File: src/rtl/mips_pkg.sv
// Shared definitions for the ID/EX issue stage: ALU option encodings,
// the hard-wired zero register index and the default datapath widths.
package mips_pkg;

  localparam int DEFAULT_DATA_WIDTH = 32;
  localparam int DEFAULT_REG_BITS   = 5;
  localparam int REG_ZERO           = 0;

  typedef enum logic [1:0] {
    ALU_ADD = 2'b00,
    ALU_SUB = 2'b01,
    ALU_AND = 2'b10,
    ALU_OR  = 2'b11
  } alu_op_e;

endpackage

File: src/rtl/alu_issue_stage_if.sv
// Decode-side, forwarding-source and alu-side signals of the issue stage.
// The master is the surrounding pipeline; the slave is the issue stage.
interface alu_issue_stage_if #(
  parameter int DATA_WIDTH = mips_pkg::DEFAULT_DATA_WIDTH,
  parameter int REG_BITS   = mips_pkg::DEFAULT_REG_BITS
);
  logic                  in_valid;
  logic                  in_ready;
  logic [REG_BITS-1:0]   in_rs_idx;
  logic [REG_BITS-1:0]   in_rt_idx;
  logic [DATA_WIDTH-1:0] in_rs_data;
  logic [DATA_WIDTH-1:0] in_rt_data;
  logic [DATA_WIDTH-1:0] in_imm;
  logic                  in_alu_src;
  logic [1:0]            in_alu_op;
  logic [REG_BITS-1:0]   in_rd_idx;
  logic                  in_reg_write;
  logic                  mem_we;
  logic [REG_BITS-1:0]   mem_rd;
  logic [DATA_WIDTH-1:0] mem_data;
  logic                  wb_we;
  logic [REG_BITS-1:0]   wb_rd;
  logic [DATA_WIDTH-1:0] wb_data;
  logic                  flush;
  logic                  out_valid;
  logic                  out_ready;
  logic [DATA_WIDTH-1:0] alu_a;
  logic [DATA_WIDTH-1:0] alu_b;
  logic [1:0]            alu_option;
  logic [REG_BITS-1:0]   out_rd_idx;
  logic                  out_reg_write;

  modport master (
    output in_valid, in_rs_idx, in_rt_idx, in_rs_data, in_rt_data, in_imm,
           in_alu_src, in_alu_op, in_rd_idx, in_reg_write,
           mem_we, mem_rd, mem_data, wb_we, wb_rd, wb_data, flush, out_ready,
    input  in_ready, out_valid, alu_a, alu_b, alu_option, out_rd_idx, out_reg_write
  );

  modport slave (
    input  in_valid, in_rs_idx, in_rt_idx, in_rs_data, in_rt_data, in_imm,
           in_alu_src, in_alu_op, in_rd_idx, in_reg_write,
           mem_we, mem_rd, mem_data, wb_we, wb_rd, wb_data, flush, out_ready,
    output in_ready, out_valid, alu_a, alu_b, alu_option, out_rd_idx, out_reg_write
  );
endinterface

File: src/rtl/operand_fwd_mux.sv
// Selects the freshest value of one source register: $0 is always zero,
// otherwise EX/MEM beats MEM/WB, which beats the held regfile read.
module operand_fwd_mux
  import mips_pkg::*;
#(
  parameter int DATA_WIDTH = DEFAULT_DATA_WIDTH,
  parameter int REG_BITS   = DEFAULT_REG_BITS
) (
  input  logic [REG_BITS-1:0]   idx,
  input  logic [DATA_WIDTH-1:0] reg_val,
  input  logic                  mem_we,
  input  logic [REG_BITS-1:0]   mem_rd,
  input  logic [DATA_WIDTH-1:0] mem_data,
  input  logic                  wb_we,
  input  logic [REG_BITS-1:0]   wb_rd,
  input  logic [DATA_WIDTH-1:0] wb_data,
  output logic [DATA_WIDTH-1:0] val
);

  always_comb begin
    val = reg_val;
    if (idx == REG_BITS'(REG_ZERO)) begin
      val = '0;
    end else if (mem_we && (mem_rd == idx)) begin
      val = mem_data;
    end else if (wb_we && (wb_rd == idx)) begin
      val = wb_data;
    end
  end

endmodule

File: src/rtl/alu_issue_stage.sv
// ID/EX register in front of the alu: one-deep valid/ready slot with flush,
// operand forwarding on the output side and WB refresh of held operands.
module alu_issue_stage
  import mips_pkg::*;
#(
  parameter int DATA_WIDTH = DEFAULT_DATA_WIDTH,
  parameter int REG_BITS   = DEFAULT_REG_BITS
) (
  input  logic            clk,
  input  logic            rst,
  alu_issue_stage_if.slave bus
);

  // Operand slot 0 is rs (feeds A), slot 1 is rt (feeds B when alu_src=0).
  logic                        valid_reg;
  logic [1:0][REG_BITS-1:0]    idx_reg;
  logic [1:0][DATA_WIDTH-1:0]  data_reg;
  logic [DATA_WIDTH-1:0]       imm_reg;
  logic                        src_reg;
  alu_op_e                     op_reg;
  logic [REG_BITS-1:0]         rd_reg;
  logic                        rw_reg;

  logic [1:0][REG_BITS-1:0]    in_idx;
  logic [1:0][DATA_WIDTH-1:0]  in_data;
  logic [1:0][DATA_WIDTH-1:0]  cap_data;
  logic [1:0][DATA_WIDTH-1:0]  held_next;
  logic [1:0][DATA_WIDTH-1:0]  fwd_val;
  logic                        accept;
  logic                        hold;

  assign bus.in_ready = !valid_reg || bus.out_ready;
  assign accept       = bus.in_valid && bus.in_ready;
  assign hold         = valid_reg && !bus.out_ready;

  assign in_idx[0]  = bus.in_rs_idx;
  assign in_idx[1]  = bus.in_rt_idx;
  assign in_data[0] = bus.in_rs_data;
  assign in_data[1] = bus.in_rt_data;

  generate
    for (genvar gi = 0; gi < 2; gi++) begin : g_opnd
      // A same-cycle regfile write is not yet visible in the read data, so take it from WB.
      assign cap_data[gi] = (bus.wb_we && (bus.wb_rd == in_idx[gi]) &&
                             (in_idx[gi] != REG_BITS'(REG_ZERO))) ? bus.wb_data : in_data[gi];
      // While stalled, absorb the WB write so the value survives the producer retiring.
      assign held_next[gi] = (bus.wb_we && (bus.wb_rd == idx_reg[gi]) &&
                              (idx_reg[gi] != REG_BITS'(REG_ZERO))) ? bus.wb_data : data_reg[gi];

      operand_fwd_mux #(
        .DATA_WIDTH(DATA_WIDTH),
        .REG_BITS  (REG_BITS)
      ) u_fwd (
        .idx     (idx_reg[gi]),
        .reg_val (data_reg[gi]),
        .mem_we  (bus.mem_we),
        .mem_rd  (bus.mem_rd),
        .mem_data(bus.mem_data),
        .wb_we   (bus.wb_we),
        .wb_rd   (bus.wb_rd),
        .wb_data (bus.wb_data),
        .val     (fwd_val[gi])
      );
    end
  endgenerate

  always_ff @(posedge clk or posedge rst) begin
    if (rst) begin
      valid_reg <= 1'b0;
      idx_reg   <= '0;
      data_reg  <= '0;
      imm_reg   <= '0;
      src_reg   <= 1'b0;
      op_reg    <= ALU_ADD;
      rd_reg    <= '0;
      rw_reg    <= 1'b0;
    end else if (bus.flush) begin
      valid_reg <= 1'b0;
    end else if (accept) begin
      valid_reg <= 1'b1;
      idx_reg   <= in_idx;
      data_reg  <= cap_data;
      imm_reg   <= bus.in_imm;
      src_reg   <= bus.in_alu_src;
      op_reg    <= alu_op_e'(bus.in_alu_op);
      rd_reg    <= bus.in_rd_idx;
      rw_reg    <= bus.in_reg_write;
    end else if (hold) begin
      data_reg  <= held_next;
    end else begin
      valid_reg <= 1'b0;
    end
  end

  assign bus.out_valid     = valid_reg;
  assign bus.alu_a         = fwd_val[0];
  assign bus.alu_b         = src_reg ? imm_reg : fwd_val[1];
  assign bus.alu_option    = op_reg;
  assign bus.out_rd_idx    = rd_reg;
  assign bus.out_reg_write = valid_reg && rw_reg;

endmodule
File: src/flat_wrapper.sv
// flat-port wrapper written by rule: the top's interface ports become plain ports
module alu_issue_stage_flat import mips_pkg::*;
#(
  parameter int DATA_WIDTH = DEFAULT_DATA_WIDTH,
  parameter int REG_BITS   = DEFAULT_REG_BITS
)
  (clk, rst, bus_in_valid, bus_in_rs_idx, bus_in_rt_idx, bus_in_rs_data, bus_in_rt_data, bus_in_imm, bus_in_alu_src, bus_in_alu_op, bus_in_rd_idx, bus_in_reg_write, bus_mem_we, bus_mem_rd, bus_mem_data, bus_wb_we, bus_wb_rd, bus_wb_data, bus_flush, bus_out_ready, bus_in_ready, bus_out_valid, bus_alu_a, bus_alu_b, bus_alu_option, bus_out_rd_idx, bus_out_reg_write);
  alu_issue_stage_if #(.DATA_WIDTH(DATA_WIDTH), .REG_BITS(REG_BITS)) bus_i ();
  input  logic clk;
  input  logic rst;
  input wire logic [$bits(bus_i.in_valid)-1:0] bus_in_valid;
  input wire logic [$bits(bus_i.in_rs_idx)-1:0] bus_in_rs_idx;
  input wire logic [$bits(bus_i.in_rt_idx)-1:0] bus_in_rt_idx;
  input wire logic [$bits(bus_i.in_rs_data)-1:0] bus_in_rs_data;
  input wire logic [$bits(bus_i.in_rt_data)-1:0] bus_in_rt_data;
  input wire logic [$bits(bus_i.in_imm)-1:0] bus_in_imm;
  input wire logic [$bits(bus_i.in_alu_src)-1:0] bus_in_alu_src;
  input wire logic [$bits(bus_i.in_alu_op)-1:0] bus_in_alu_op;
  input wire logic [$bits(bus_i.in_rd_idx)-1:0] bus_in_rd_idx;
  input wire logic [$bits(bus_i.in_reg_write)-1:0] bus_in_reg_write;
  input wire logic [$bits(bus_i.mem_we)-1:0] bus_mem_we;
  input wire logic [$bits(bus_i.mem_rd)-1:0] bus_mem_rd;
  input wire logic [$bits(bus_i.mem_data)-1:0] bus_mem_data;
  input wire logic [$bits(bus_i.wb_we)-1:0] bus_wb_we;
  input wire logic [$bits(bus_i.wb_rd)-1:0] bus_wb_rd;
  input wire logic [$bits(bus_i.wb_data)-1:0] bus_wb_data;
  input wire logic [$bits(bus_i.flush)-1:0] bus_flush;
  input wire logic [$bits(bus_i.out_ready)-1:0] bus_out_ready;
  output wire logic [$bits(bus_i.in_ready)-1:0] bus_in_ready;
  output wire logic [$bits(bus_i.out_valid)-1:0] bus_out_valid;
  output wire logic [$bits(bus_i.alu_a)-1:0] bus_alu_a;
  output wire logic [$bits(bus_i.alu_b)-1:0] bus_alu_b;
  output wire logic [$bits(bus_i.alu_option)-1:0] bus_alu_option;
  output wire logic [$bits(bus_i.out_rd_idx)-1:0] bus_out_rd_idx;
  output wire logic [$bits(bus_i.out_reg_write)-1:0] bus_out_reg_write;
  assign bus_i.in_valid = bus_in_valid;
  assign bus_i.in_rs_idx = bus_in_rs_idx;
  assign bus_i.in_rt_idx = bus_in_rt_idx;
  assign bus_i.in_rs_data = bus_in_rs_data;
  assign bus_i.in_rt_data = bus_in_rt_data;
  assign bus_i.in_imm = bus_in_imm;
  assign bus_i.in_alu_src = bus_in_alu_src;
  assign bus_i.in_alu_op = bus_in_alu_op;
  assign bus_i.in_rd_idx = bus_in_rd_idx;
  assign bus_i.in_reg_write = bus_in_reg_write;
  assign bus_i.mem_we = bus_mem_we;
  assign bus_i.mem_rd = bus_mem_rd;
  assign bus_i.mem_data = bus_mem_data;
  assign bus_i.wb_we = bus_wb_we;
  assign bus_i.wb_rd = bus_wb_rd;
  assign bus_i.wb_data = bus_wb_data;
  assign bus_i.flush = bus_flush;
  assign bus_i.out_ready = bus_out_ready;
  assign bus_in_ready = bus_i.in_ready;
  assign bus_out_valid = bus_i.out_valid;
  assign bus_alu_a = bus_i.alu_a;
  assign bus_alu_b = bus_i.alu_b;
  assign bus_alu_option = bus_i.alu_option;
  assign bus_out_rd_idx = bus_i.out_rd_idx;
  assign bus_out_reg_write = bus_i.out_reg_write;
  alu_issue_stage #(.DATA_WIDTH(DATA_WIDTH), .REG_BITS(REG_BITS)) u_core (.clk(clk), .rst(rst), .bus(bus_i));
endmodule
File: config.mk
export PLATFORM = ihp-sg13g2
export DESIGN_NAME = alu_issue_stage_flat
export DESIGN_NICKNAME = d
export VERILOG_FILES = /design/src/rtl/mips_pkg.sv /design/src/rtl/alu_issue_stage_if.sv /design/src/rtl/operand_fwd_mux.sv /design/src/rtl/alu_issue_stage.sv /design/src/flat_wrapper.sv
export SDC_FILE = /design/constraint.sdc
export NUM_CORES = 1
export LEC_CHECK = 0
export BUFFER_PORTS_ARGS = -buffer_cell sg13g2_buf_1
export CAP_MARGIN = 40
export CORE_ASPECT_RATIO = 1.1
export CORE_MARGIN = 20
export CORE_UTILIZATION = 25
export DETAILED_ROUTE_END_ITERATION = 6
export PLACE_DENSITY_LB_ADDON = 0.3
export SLEW_MARGIN = 20
export SYNTH_ARGS = -nofsm -noshare
export SYNTH_HDL_FRONTEND = slang
export SYNTH_SLANG_ARGS = --single-unit
File: constraint.sdc
create_clock -name clk -period 3.8 [get_ports clk]
set_clock_uncertainty 0.1 [all_clocks]
set_input_delay 0.95 -clock clk [delete_from_list [all_inputs] [get_ports clk]]
set_output_delay 0.95 -clock clk [all_outputs]
set_load 0.05 [all_outputs]
==> results of run 1 <==
## cell families after synthesis
| family | after synthesis | synth area share, % |
|---|---|---|
| and+or+nand+nor | 251 | 17.3 |
| buffers and inverters | 122 | 8.31 |
| DFF | 116 | 39.9 |
| xor gates and xnor gates | 28 | 2.85 |
| muxes | 179 | 22.8 |
| AOI/OAI and AO/OA | 137 | 8.95 |
## cells in the final DEF, fill, tap and decap left out, types with 2 or more instances in the layout
master	instances
nand2_1	33
inv_1	49
nor4_1	4
nor3_1	65
buf_16	16
xnor2_1	16
a21oi_1	33
buf_1	356
and2_1	3
o21ai_1	98
nor4_2	3
nor2_1	33
buf_2	12
or3_1	2
and4_1	2
mux2_1	179
dfrbpq_1	116
a221oi_1	6
xor2_1	12
nor2b_1	2
and3_1	65
buf_4	4
nand3_1	36
buf_8	62
## stage by stage
| step | hold WS, ns | instances | area [µm²] | total power, W |
|---|---|---|---|---|
| floorplan | 0.198 | 833 | 14300 | 0.00299 |
| global placement | 0.207 | 1149 | 16700 | 0.00351 |
| detailed placement | 0.209 | 1149 | 16700 | 0.00351 |
| CTS | 0.216 | 1210 | 18300 | 0.00531 |
| global route | 0.222 | 1210 | 18300 | 0.00549 |
| finish | 0.212 | 1210 | 18300 | 0.00527 |
## routing by layer
layer | track usage, % | vias to the layer above | wire (µm)
Metal5 | 0 | - | 37
Metal3 | 13.2 | 190 | 21900
Metal1 | - | 3772 | -
Metal4 | 0.326 | 6 | 1590
Metal2 | 17.5 | 3541 | 22100
## final timing paths
check / start / endpoint / slack [ns] / depth (start not counted)
hold reg to reg: u_core.bus.out_rd_idx[3]$_DFFE_PP0P_ / u_core.bus.out_rd_idx[3]$_DFFE_PP0P_ / 0.21 / 1
min in group asynchronous: rst / u_core.bus.alu_option[1]$_DFFE_PP0P_ / 0.87 / 2
setup reg to reg: u_core.idx_reg[1]$_DFFE_PP0P_ / u_core.data_reg[29]$_DFFE_PP0P_ / 1.68 / 7
hold / removal: u_core.bus.out_rd_idx[3]$_DFFE_PP0P_ / u_core.bus.out_rd_idx[3]$_DFFE_PP0P_ / 0.21 / 1
setup / recovery: bus_wb_rd[4] / bus_alu_a[21] / 0.24 / 8
max in group asynchronous: rst / u_core.bus.alu_option[0]$_DFFE_PP0P_ / 1.96 / 5
## worst max-delay path: cells and delay by family
family	cells	cell delay [ns]
and+or+nand+nor	4	0.77
buffers and inverters	3	0.64
xor gates and xnor gates	1	0.14
## power breakdown
group | internal [W] | switching (W) | total, W
registers | 0.00194 | 0.0000958 | 0.00204
clock network | 0.00126 | 0.000521 | 0.00178
logic | 0.000582 | 0.000875 | 0.00146
## cell type report
cell class	instances	area (µm²)
fill	3738	37600
multi-input combinational	595	7390
sequential	116	5680
timing repair buffer	401	3430
clock buffer	49	1500
inverter	37	201
clock inverter	12	65.3
==> key figures, run 1 <==
Drt
  • Vias per cell: 6.21
  • Final WL: 45.6 mm
  • Drt first pass iters: 4
  • Post-route ant nets: 0
  • WL/cell: 37.7 µm
  • First DRT Iteration DRCs: 465
  • DRC errors left: 0
  • Via count: 7509

Worst setup path
  • Biggest cell delay along the critical path: 0.42 ns
  • Worst Path Required: 2.75 ns
  • Worst-path maximum fanout: 8
  • Worst path cell trace: buf_1 -> xnor2_1 -> and4_1 -> buf_1 -> nand3_1 -> and3_1 -> nor3_1 -> buf_1
  • Cell mode on critical path: buf_1
  • CP Launch Type: primary input
  • Worst EP arrival: 2.51 ns
  • Worst path slowest cell: and4_1
  • Critical Path Sink Type: output port
  • CP Class: primary input to output port

Floorplan
  • Row count: 65
  • Core area: 55900 µm²
  • Die area: 77800 µm²
  • Die Height: 290 µm
  • Starting Density: 25.5%
  • Die width: 268 µm
  • Num tapcells: 0
  • # IOs: 270

Logic synthesis
  • Synthesized flop and latch total: 116
  • Cells after Synth: 833
  • Mapped cell area: 14300 µm²
  • Count leader, synth: mux2_1
  • Syn Nets: 1029
  • Warnings from Yosys: 1
  • Yosys top cell area share: 39.9%
  • Post-synth top cells: mux2_1 (179), dfrbpq_1 (116), o21ai_1 (98)
  • Top cells by area, synth: dfrbpq_1 (40%), mux2_1 (23%), o21ai_1 (6.2%), and3_1 (5.8%), nor3_1 (4.1%)
  • Average size of a mapped cell: 17.1 µm²
  • Synth cell types: 27
  • Synth Flop Type: dfrbpq_1
  • Yosys top cell by area: dfrbpq_1
  • Register area share after synthesis: 39.9%

Clock tree
  • CTS buffer count: 49
  • CTS tree: built
  • Clock buffer depth: 3
  • H-tree levels: 5
  • Skew-Pair Late Insertion Delay: 0.38 ns
  • CTS root buffer: buf_8
  • Post-CTS resize count: 0
  • Buffer count from post-CTS setup fixing: 0
  • Hold Buf Count CTS: 0
  • Clock sink count: 116
  • CTS clk-pin slew, worst paths: 0.02 ns

GRT
  • GRT Total Usage: 7.66%
  • Number of global-route vias before repair: 8185
  • Initial antenna violation count: 0
  • First-pass GRT wire length: 65.5 mm
  • Largest net degree at the start of global routing: 17
  • Total grt overflow: 0

STA
  • Fin Setup TNS: 0 ns
  • Max-fanout violation count: 1
  • Final min period: 3.56 ns
  • Slew Viols, Final: 0
  • Final setup fails: 0
  • Worst-Margin Slew: 0.680 ns
  • Final period utilization: 93.8%
  • Final Hold Fails: 0
  • RSZ-0062 raised after global routing: false
  • Worst slew margin: 72.9%
  • Fmax: 0.281 GHz
  • Worst Slack Setup Final: 0.237 ns

Placed design
  • Count of input and output buffers: 269
  • DP Wirelength: 37.6 mm
  • GP Congestion: 0.561
  • Place WS: 0.250 ns

Layout
  • Share of layout cells above drive strength 1: 8.10%
  • Area Overhead vs Synth: 28.2%
  • Final core occ: 32.7%
  • Final nets: 1396
  • Max reg flops: 64
  • Antenna Cells: 0

Job
  • Max-Cap Viols: 0

Pwr
  • Power Dens Cells: 288 nW/µm²
  • VDD IR-drop max: 4.50 mV
  • Leak: 2450 nW

Min path
  • Min-Delay Path Class: flop to flop

Outcome
  • Status: finished with violations
  • Failing checks: fanout limit
Power figures use the tool's default switching activity.
==> run 2: changes to the inputs <==
--- a/config.mk
+++ b/config.mk
@@ -5,12 +5,12 @@
 export SDC_FILE = /design/constraint.sdc
 export NUM_CORES = 1
 export LEC_CHECK = 0
-export BUFFER_PORTS_ARGS = -buffer_cell sg13g2_buf_1
 export CAP_MARGIN = 40
 export CORE_ASPECT_RATIO = 1.1
 export CORE_MARGIN = 20
 export CORE_UTILIZATION = 25
 export DETAILED_ROUTE_END_ITERATION = 6
+export DONT_BUFFER_PORTS = 1
 export PLACE_DENSITY_LB_ADDON = 0.3
 export SLEW_MARGIN = 20
 export SYNTH_ARGS = -nofsm -noshare
==> run 2 against run 1 <==
Net effect:
- the flow still finishes with violations (fanout limit)
- clock power hardly changed
- first-iteration DRC count fell by 17%
- register-to-register slack lost 0.10 ns
- design area shrank 10%
- largest power group unchanged
- highest routed layer is now Metal4
==> key figures, run 2 (synthesis gave the netlist of run 1 again) <==
Clock tree
  • CTS clk-pin slew, worst paths: 0.02 ns
  • Clock sink count: 116
  • Buffer count from post-CTS setup fixing: 0
  • CTS root buffer: buf_8
  • Skew-Pair Late Insertion Delay: 0.37 ns
  • H-tree levels: 5
  • Post-CTS resize count: 0
  • CTS buffer count: 49
  • CTS tree: built
  • Clock buffer depth: 3
  • Hold Buf Count CTS: 0

Layout
  • Antenna Cells: 0
  • Most common cell after layout, fill and taps aside: mux2_1
  • Register area: 5680 µm²
  • Fill count: 3758
  • Share of layout cells above drive strength 1: 10.7%
  • Most frequent cells in the layout: mux2_1 (179), buf_1 (130), dfrbpq_1 (116)
  • Area of the multi-input gates: 7390 µm²
  • Final cell count without fillers: 992
  • Area Overhead vs Synth: 15.1%
  • Final nets: 1178
  • Max reg flops: 64

Worst setup path
  • Worst EP arrival: 2.38 ns
  • CP Launch Type: primary input
  • Worst path slowest cell: nand3_1
  • Crit path buffers/inverters: 4
  • CP Class: primary input to output port
  • Worst path cell trace: xor2_1 -> nor4_1 -> nand3_1 -> buf_4 -> buf_4 -> buf_1 -> nor2_1 -> nor3_1 -> buf_1
  • Biggest cell delay along the critical path: 0.37 ns
  • CP delay by family, top: simple AND/OR/NAND/NOR gates
  • Worst-path maximum fanout: 8
  • Worst Path Required: 2.75 ns
  • Critical Path Sink Type: output port

GRT
  • Initial antenna violation count: 0
  • Largest net degree at the start of global routing: 17
  • Number of global-route vias before repair: 7166
  • GRT Total Usage: 7.38%
  • Metal3 usage: 12.5%
  • Gr busiest metal: Metal2
  • Total grt overflow: 0
  • First-pass GRT wire length: 61.8 mm
  • Routing usage on Metal4: 0.348%
  • Metal2 GRT Util: 17.1%

Outcome
  • Failing checks: fanout limit
  • Status: finished with violations

STA
  • Worst slew margin: 72.0%
  • Fmax: 0.292 GHz
  • Final min period: 3.43 ns
  • RSZ-0062 raised after global routing: false
  • Final setup fails: 0
  • Worst Slack Setup Final: 0.373 ns
  • Fin Setup TNS: 0 ns
  • Final Hold Fails: 0
  • Worst-Margin Slew: 0.701 ns
  • Final period utilization: 90.2%
  • Slew Viols, Final: 0
  • Max-fanout violation count: 1

Floorplan
  • # IOs: 270
  • Die area: 77800 µm²
  • Die width: 268 µm
  • Core area: 55900 µm²
  • Die Height: 290 µm
  • Starting Density: 25.5%
  • Row count: 65
  • Num tapcells: 0

Drt
  • Post-route ant nets: 0
  • Drt first pass iters: 4
  • WL Metal2: 21.9 mm
  • Via count: 6784
  • Metal4 WL: 1.17 mm
  • DRC errors left: 0
  • WL/cell: 44.7 µm
  • First DRT Iteration DRCs: 387
  • Vias per cell: 6.84
  • Final WL: 44.4 mm
  • Detail Route Metal3 WL: 21.3 mm

Placed design
  • GP Congestion: 0.578
  • Count of input and output buffers: 0
  • Placed cell count: 931
  • Place WS: 0.346 ns
  • DP Wirelength: 36.6 mm

Pwr
  • Power Dens Cells: 310 nW/µm²
  • Clock group share of total power: 35.2%
  • Pint: 0.00365 W
  • Power, Total: 0.00508 W
  • Switch Pwr: 0.00143 W
  • VDD IR-drop max: 5.87 mV
  • Power share of the combinational group: 24.3%
  • Leak: 2560 nW
  • Flop pwr share: 40.5%
  • Switching Share: 28.2%

Min path
  • Min-Delay Path Class: flop to flop

Job
  • Max-Cap Viols: 0
-- run 2: changes by cell type in the layout (fill, tap and decap cells not counted), sizes merged --
| cell | delta |
|---|---|
| buf | -218 |
-- run 2: layout make-up --
| cell class | count | share of cell area (%) |
|---|---|---|
| clock inverters | 12 | 0.398 |
| clock buffers | 49 | 9.17 |
| multi-input cells | 595 | 45.0 |
| inverters | 37 | 1.23 |
| repair buffers | 183 | 9.53 |
| flip-flops and latches | 116 | 34.6 |
-- run 2: metal layers --
metal   vias up  part of all wire, %
Metal2     3326                   49
Metal1     3338                    -
Metal3      120                   48
Metal4        0                  2.6
Metal5        -                    0
-- run 2: power groups by stage --
stage | Combinational (W) | Sequential (W) | Clock (W)
global placement | 0.00124 | 0.00207 | 0
CTS | 0.00125 | 0.00206 | 0.00180
floorplan | 0.000944 | 0.00204 | 0
global route | 0.00133 | 0.00208 | 0.00187
finish | 0.00124 | 0.00206 | 0.00179
detailed placement | 0.00124 | 0.00207 | 0
-- run 2: stage by stage --
| stage | hold slack, ns | utilization (%) | instance area, µm² |
|---|---|---|---|
| 2_1_floorplan | 0.198 | - | 14300 |
| 3_3_place_gp | 0.209 | 26.5 | 14800 |
| 3_5_place_dp | 0.210 | 26.5 | 14800 |
| 4_1_cts | 0.217 | 29.4 | 16400 |
| 5_1_grt | 0.220 | 29.4 | 16400 |
| 6_report | 0.214 | 29.4 | 16400 |
-- run 2: worst paths after layout --
kind	start	to	slack, ns	cells past startpoint
setup / recovery	bus_mem_rd[2]	bus_alu_a[24]	0.37	9
hold / removal	u_core.data_reg[39]$_DFFE_PP0P_	u_core.data_reg[39]$_DFFE_PP0P_	0.21	1
setup reg to reg	u_core.idx_reg[1]$_DFFE_PP0P_	u_core.data_reg[12]$_DFFE_PP0P_	1.58	7
hold reg to reg	u_core.data_reg[39]$_DFFE_PP0P_	u_core.data_reg[39]$_DFFE_PP0P_	0.21	1
max in group asynchronous	rst	u_core.data_reg[22]$_DFFE_PP0P_	2.00	4
min in group asynchronous	rst	u_core.bus.alu_option[1]$_DFFE_PP0P_	0.91	1
-- run 2: worst register-to-register path, stage by stage (launching register included) --
cell	delay, ns
dfrbpq_1	0.22
nor4_1	0.21
nor2b_1	0.39
nor4_2	0.09
o21ai_1	0.39
buf_8	0.20
buf_1	0.26
mux2_1	0.23
==> run 3: changes to the inputs <==
==> constraint.sdc (replaced) <==
create_clock -name clk -period 4.2 [get_ports clk]
set_clock_uncertainty 0.1 [all_clocks]
set_input_delay 1.05 -clock clk [delete_from_list [all_inputs] [get_ports clk]]
set_output_delay 1.05 -clock clk [all_outputs]
set_load 0.05 [all_outputs]
==> run 3 against run 2 <==
Net effect:
- power shrank 10%
- worst hold slack is essentially flat
- largest power group unchanged
- the run still ends with fanout limit unresolved
- critical path depth is the same
- register-to-register slack gained 0.23 ns
- first-iteration DRC count grew 19%
- worst setup slack gained 0.17 ns
- non-clock buffer count grew 2
- sequential share of layout area grew 0.31 points
- wire length shrank 0.10%
- sequential power shrank 9.7%
- critical endpoint is now bus_alu_a[26]
- core utilization shrank 0.26 points
- via count grew 0.99%
==> key figures, run 3 (synthesis gave the netlist of run 1 again) <==
Outcome
  • Status: finished with violations
  • Failing checks: fanout limit

Placed design
  • GP Congestion: 0.579
  • DP Wirelength: 36.4 mm
  • DP Area: 14700 µm²
  • Place WS: 0.488 ns
  • Count of input and output buffers: 0

Clock tree
  • Skew-Pair Late Insertion Delay: 0.37 ns
  • Buffer count from post-CTS setup fixing: 0
  • Clock buffer depth: 3
  • H-tree levels: 5
  • Post-CTS resize count: 0
  • CTS root buffer: buf_8
  • CTS buffer count: 49
  • CTS clk-pin slew, worst paths: 0.03 ns
  • Clock sink count: 116
  • CTS tree: built
  • Hold Buf Count CTS: 0

Floorplan
  • Num tapcells: 0
  • Die area: 77800 µm²
  • Starting Density: 25.5%
  • # IOs: 270
  • Row count: 65
  • Die width: 268 µm
  • Die Height: 290 µm
  • Core area: 55900 µm²

STA
  • Max-fanout violation count: 1
  • RSZ-0062 raised after global routing: false
  • Fmax: 0.274 GHz
  • Slew Viols, Final: 0
  • Final period utilization: 87.0%
  • Worst Slack Setup Final: 0.548 ns
  • Worst hold margin: 0.214 ns
  • Worst slew margin: 67.1%
  • Final min period: 3.65 ns
  • Worst-Margin Slew: 0.826 ns
  • Final Hold Fails: 0
  • Final setup fails: 0
  • Fin Setup TNS: 0 ns

Worst setup path
  • Worst Path Required: 3.05 ns
  • Worst-path maximum fanout: 7
  • Critical Path Sink Type: output port
  • Worst EP arrival: 2.50 ns
  • CP Class: primary input to output port
  • CP Launch Type: primary input

Pwr
  • VDD IR-drop max: 5.45 mV
  • Leak: 2570 nW
  • Power Dens Cells: 281 nW/µm²

Layout
  • Fill count: 3766
  • Area Overhead vs Synth: 14.1%
  • Final nets: 1180
  • Final core occ: 29.1%
  • Most common cell after layout, fill and taps aside: mux2_1
  • Final instance area: 16300 µm²
  • Most frequent cells in the layout: mux2_1 (179), buf_1 (170), dfrbpq_1 (116)
  • Max reg flops: 64
  • Antenna Cells: 0
  • Share of layout cells above drive strength 1: 6.84%

Drt
  • Via count: 6851
  • Final WL: 44.3 mm
  • DRC errors left: 0
  • Post-route ant nets: 0
  • WL/cell: 44.6 µm
  • Drt first pass iters: 5
  • Vias per cell: 6.89
  • First DRT Iteration DRCs: 461

GRT
  • Total grt overflow: 0
  • GRT Total Usage: 7.38%
  • Largest net degree at the start of global routing: 17
  • Initial antenna violation count: 0
  • Number of global-route vias before repair: 7206
  • First-pass GRT wire length: 61.8 mm

Min path
  • Min-Delay Path Class: flop to flop

Job
  • Max-Cap Viols: 0
[run 3: area by class of cell]
type | count | area [µm²] | area share, %
Timing Repair Buffer | 185 | 1420 | 8.73
Clock buffer | 49 | 1500 | 9.25
Clock inverter | 12 | 65.3 | 0.402
Multi-Input combinational cell | 595 | 7390 | 45.4
Inverter | 37 | 201 | 1.24
Sequential cell | 116 | 5680 | 34.9
[run 3: power breakdown]
part           internal (W)  total [W]  switching (W)
clock               0.00114    0.00162       0.000480
combinational      0.000381    0.00109       0.000710
sequential          0.00176    0.00186       0.000106
total               0.00327    0.00457        0.00130
[run 3: worst paths after layout]
| check | start | to | slack, ns | depth (start not counted) |
|---|---|---|---|---|
| worst max register to register | u_core.bus.out_valid$_DFFE_PP0P_ | u_core.data_reg[22]$_DFFE_PP0P_ | 1.81 | 7 |
| worst min-delay path | u_core.data_reg[32]$_DFFE_PP0P_ | u_core.data_reg[32]$_DFFE_PP0P_ | 0.21 | 1 |
| max in group asynchronous | rst | u_core.data_reg[24]$_DFFE_PP0P_ | 2.20 | 5 |
| min in group asynchronous | rst | u_core.data_reg[2]$_DFFE_PP0P_ | 0.96 | 1 |
| worst max-delay path | bus_mem_rd[2] | bus_alu_a[26] | 0.55 | 9 |
| worst min register to register | u_core.data_reg[32]$_DFFE_PP0P_ | u_core.data_reg[32]$_DFFE_PP0P_ | 0.21 | 1 |
[run 3: metal layers]
layer,track usage [%],vias to the layer above,wire (µm)
Metal1,-,3333,-
Metal2,17.1,3304,21300
Metal3,12.6,211,21300
Metal4,0.293,3,1760
Metal5,0,-,10
[run 3: worst max-delay path, cell delays in order]
cell,delay [ns]
xor2_1,0.09
nor4_1,0.17
nand3_1,0.39
buf_2,0.22
buf_2,0.13
buf_1,0.12
nor2_1,0.07
nor3_1,0.05
buf_1,0.20
[run 3: stage by stage]
stage | total power [W] | std cells
floorplan | 0.00270 | 833
global placement | 0.00297 | 933
detailed placement | 0.00297 | 933
CTS | 0.00460 | 994
global route | 0.00476 | 994
finish | 0.00457 | 994
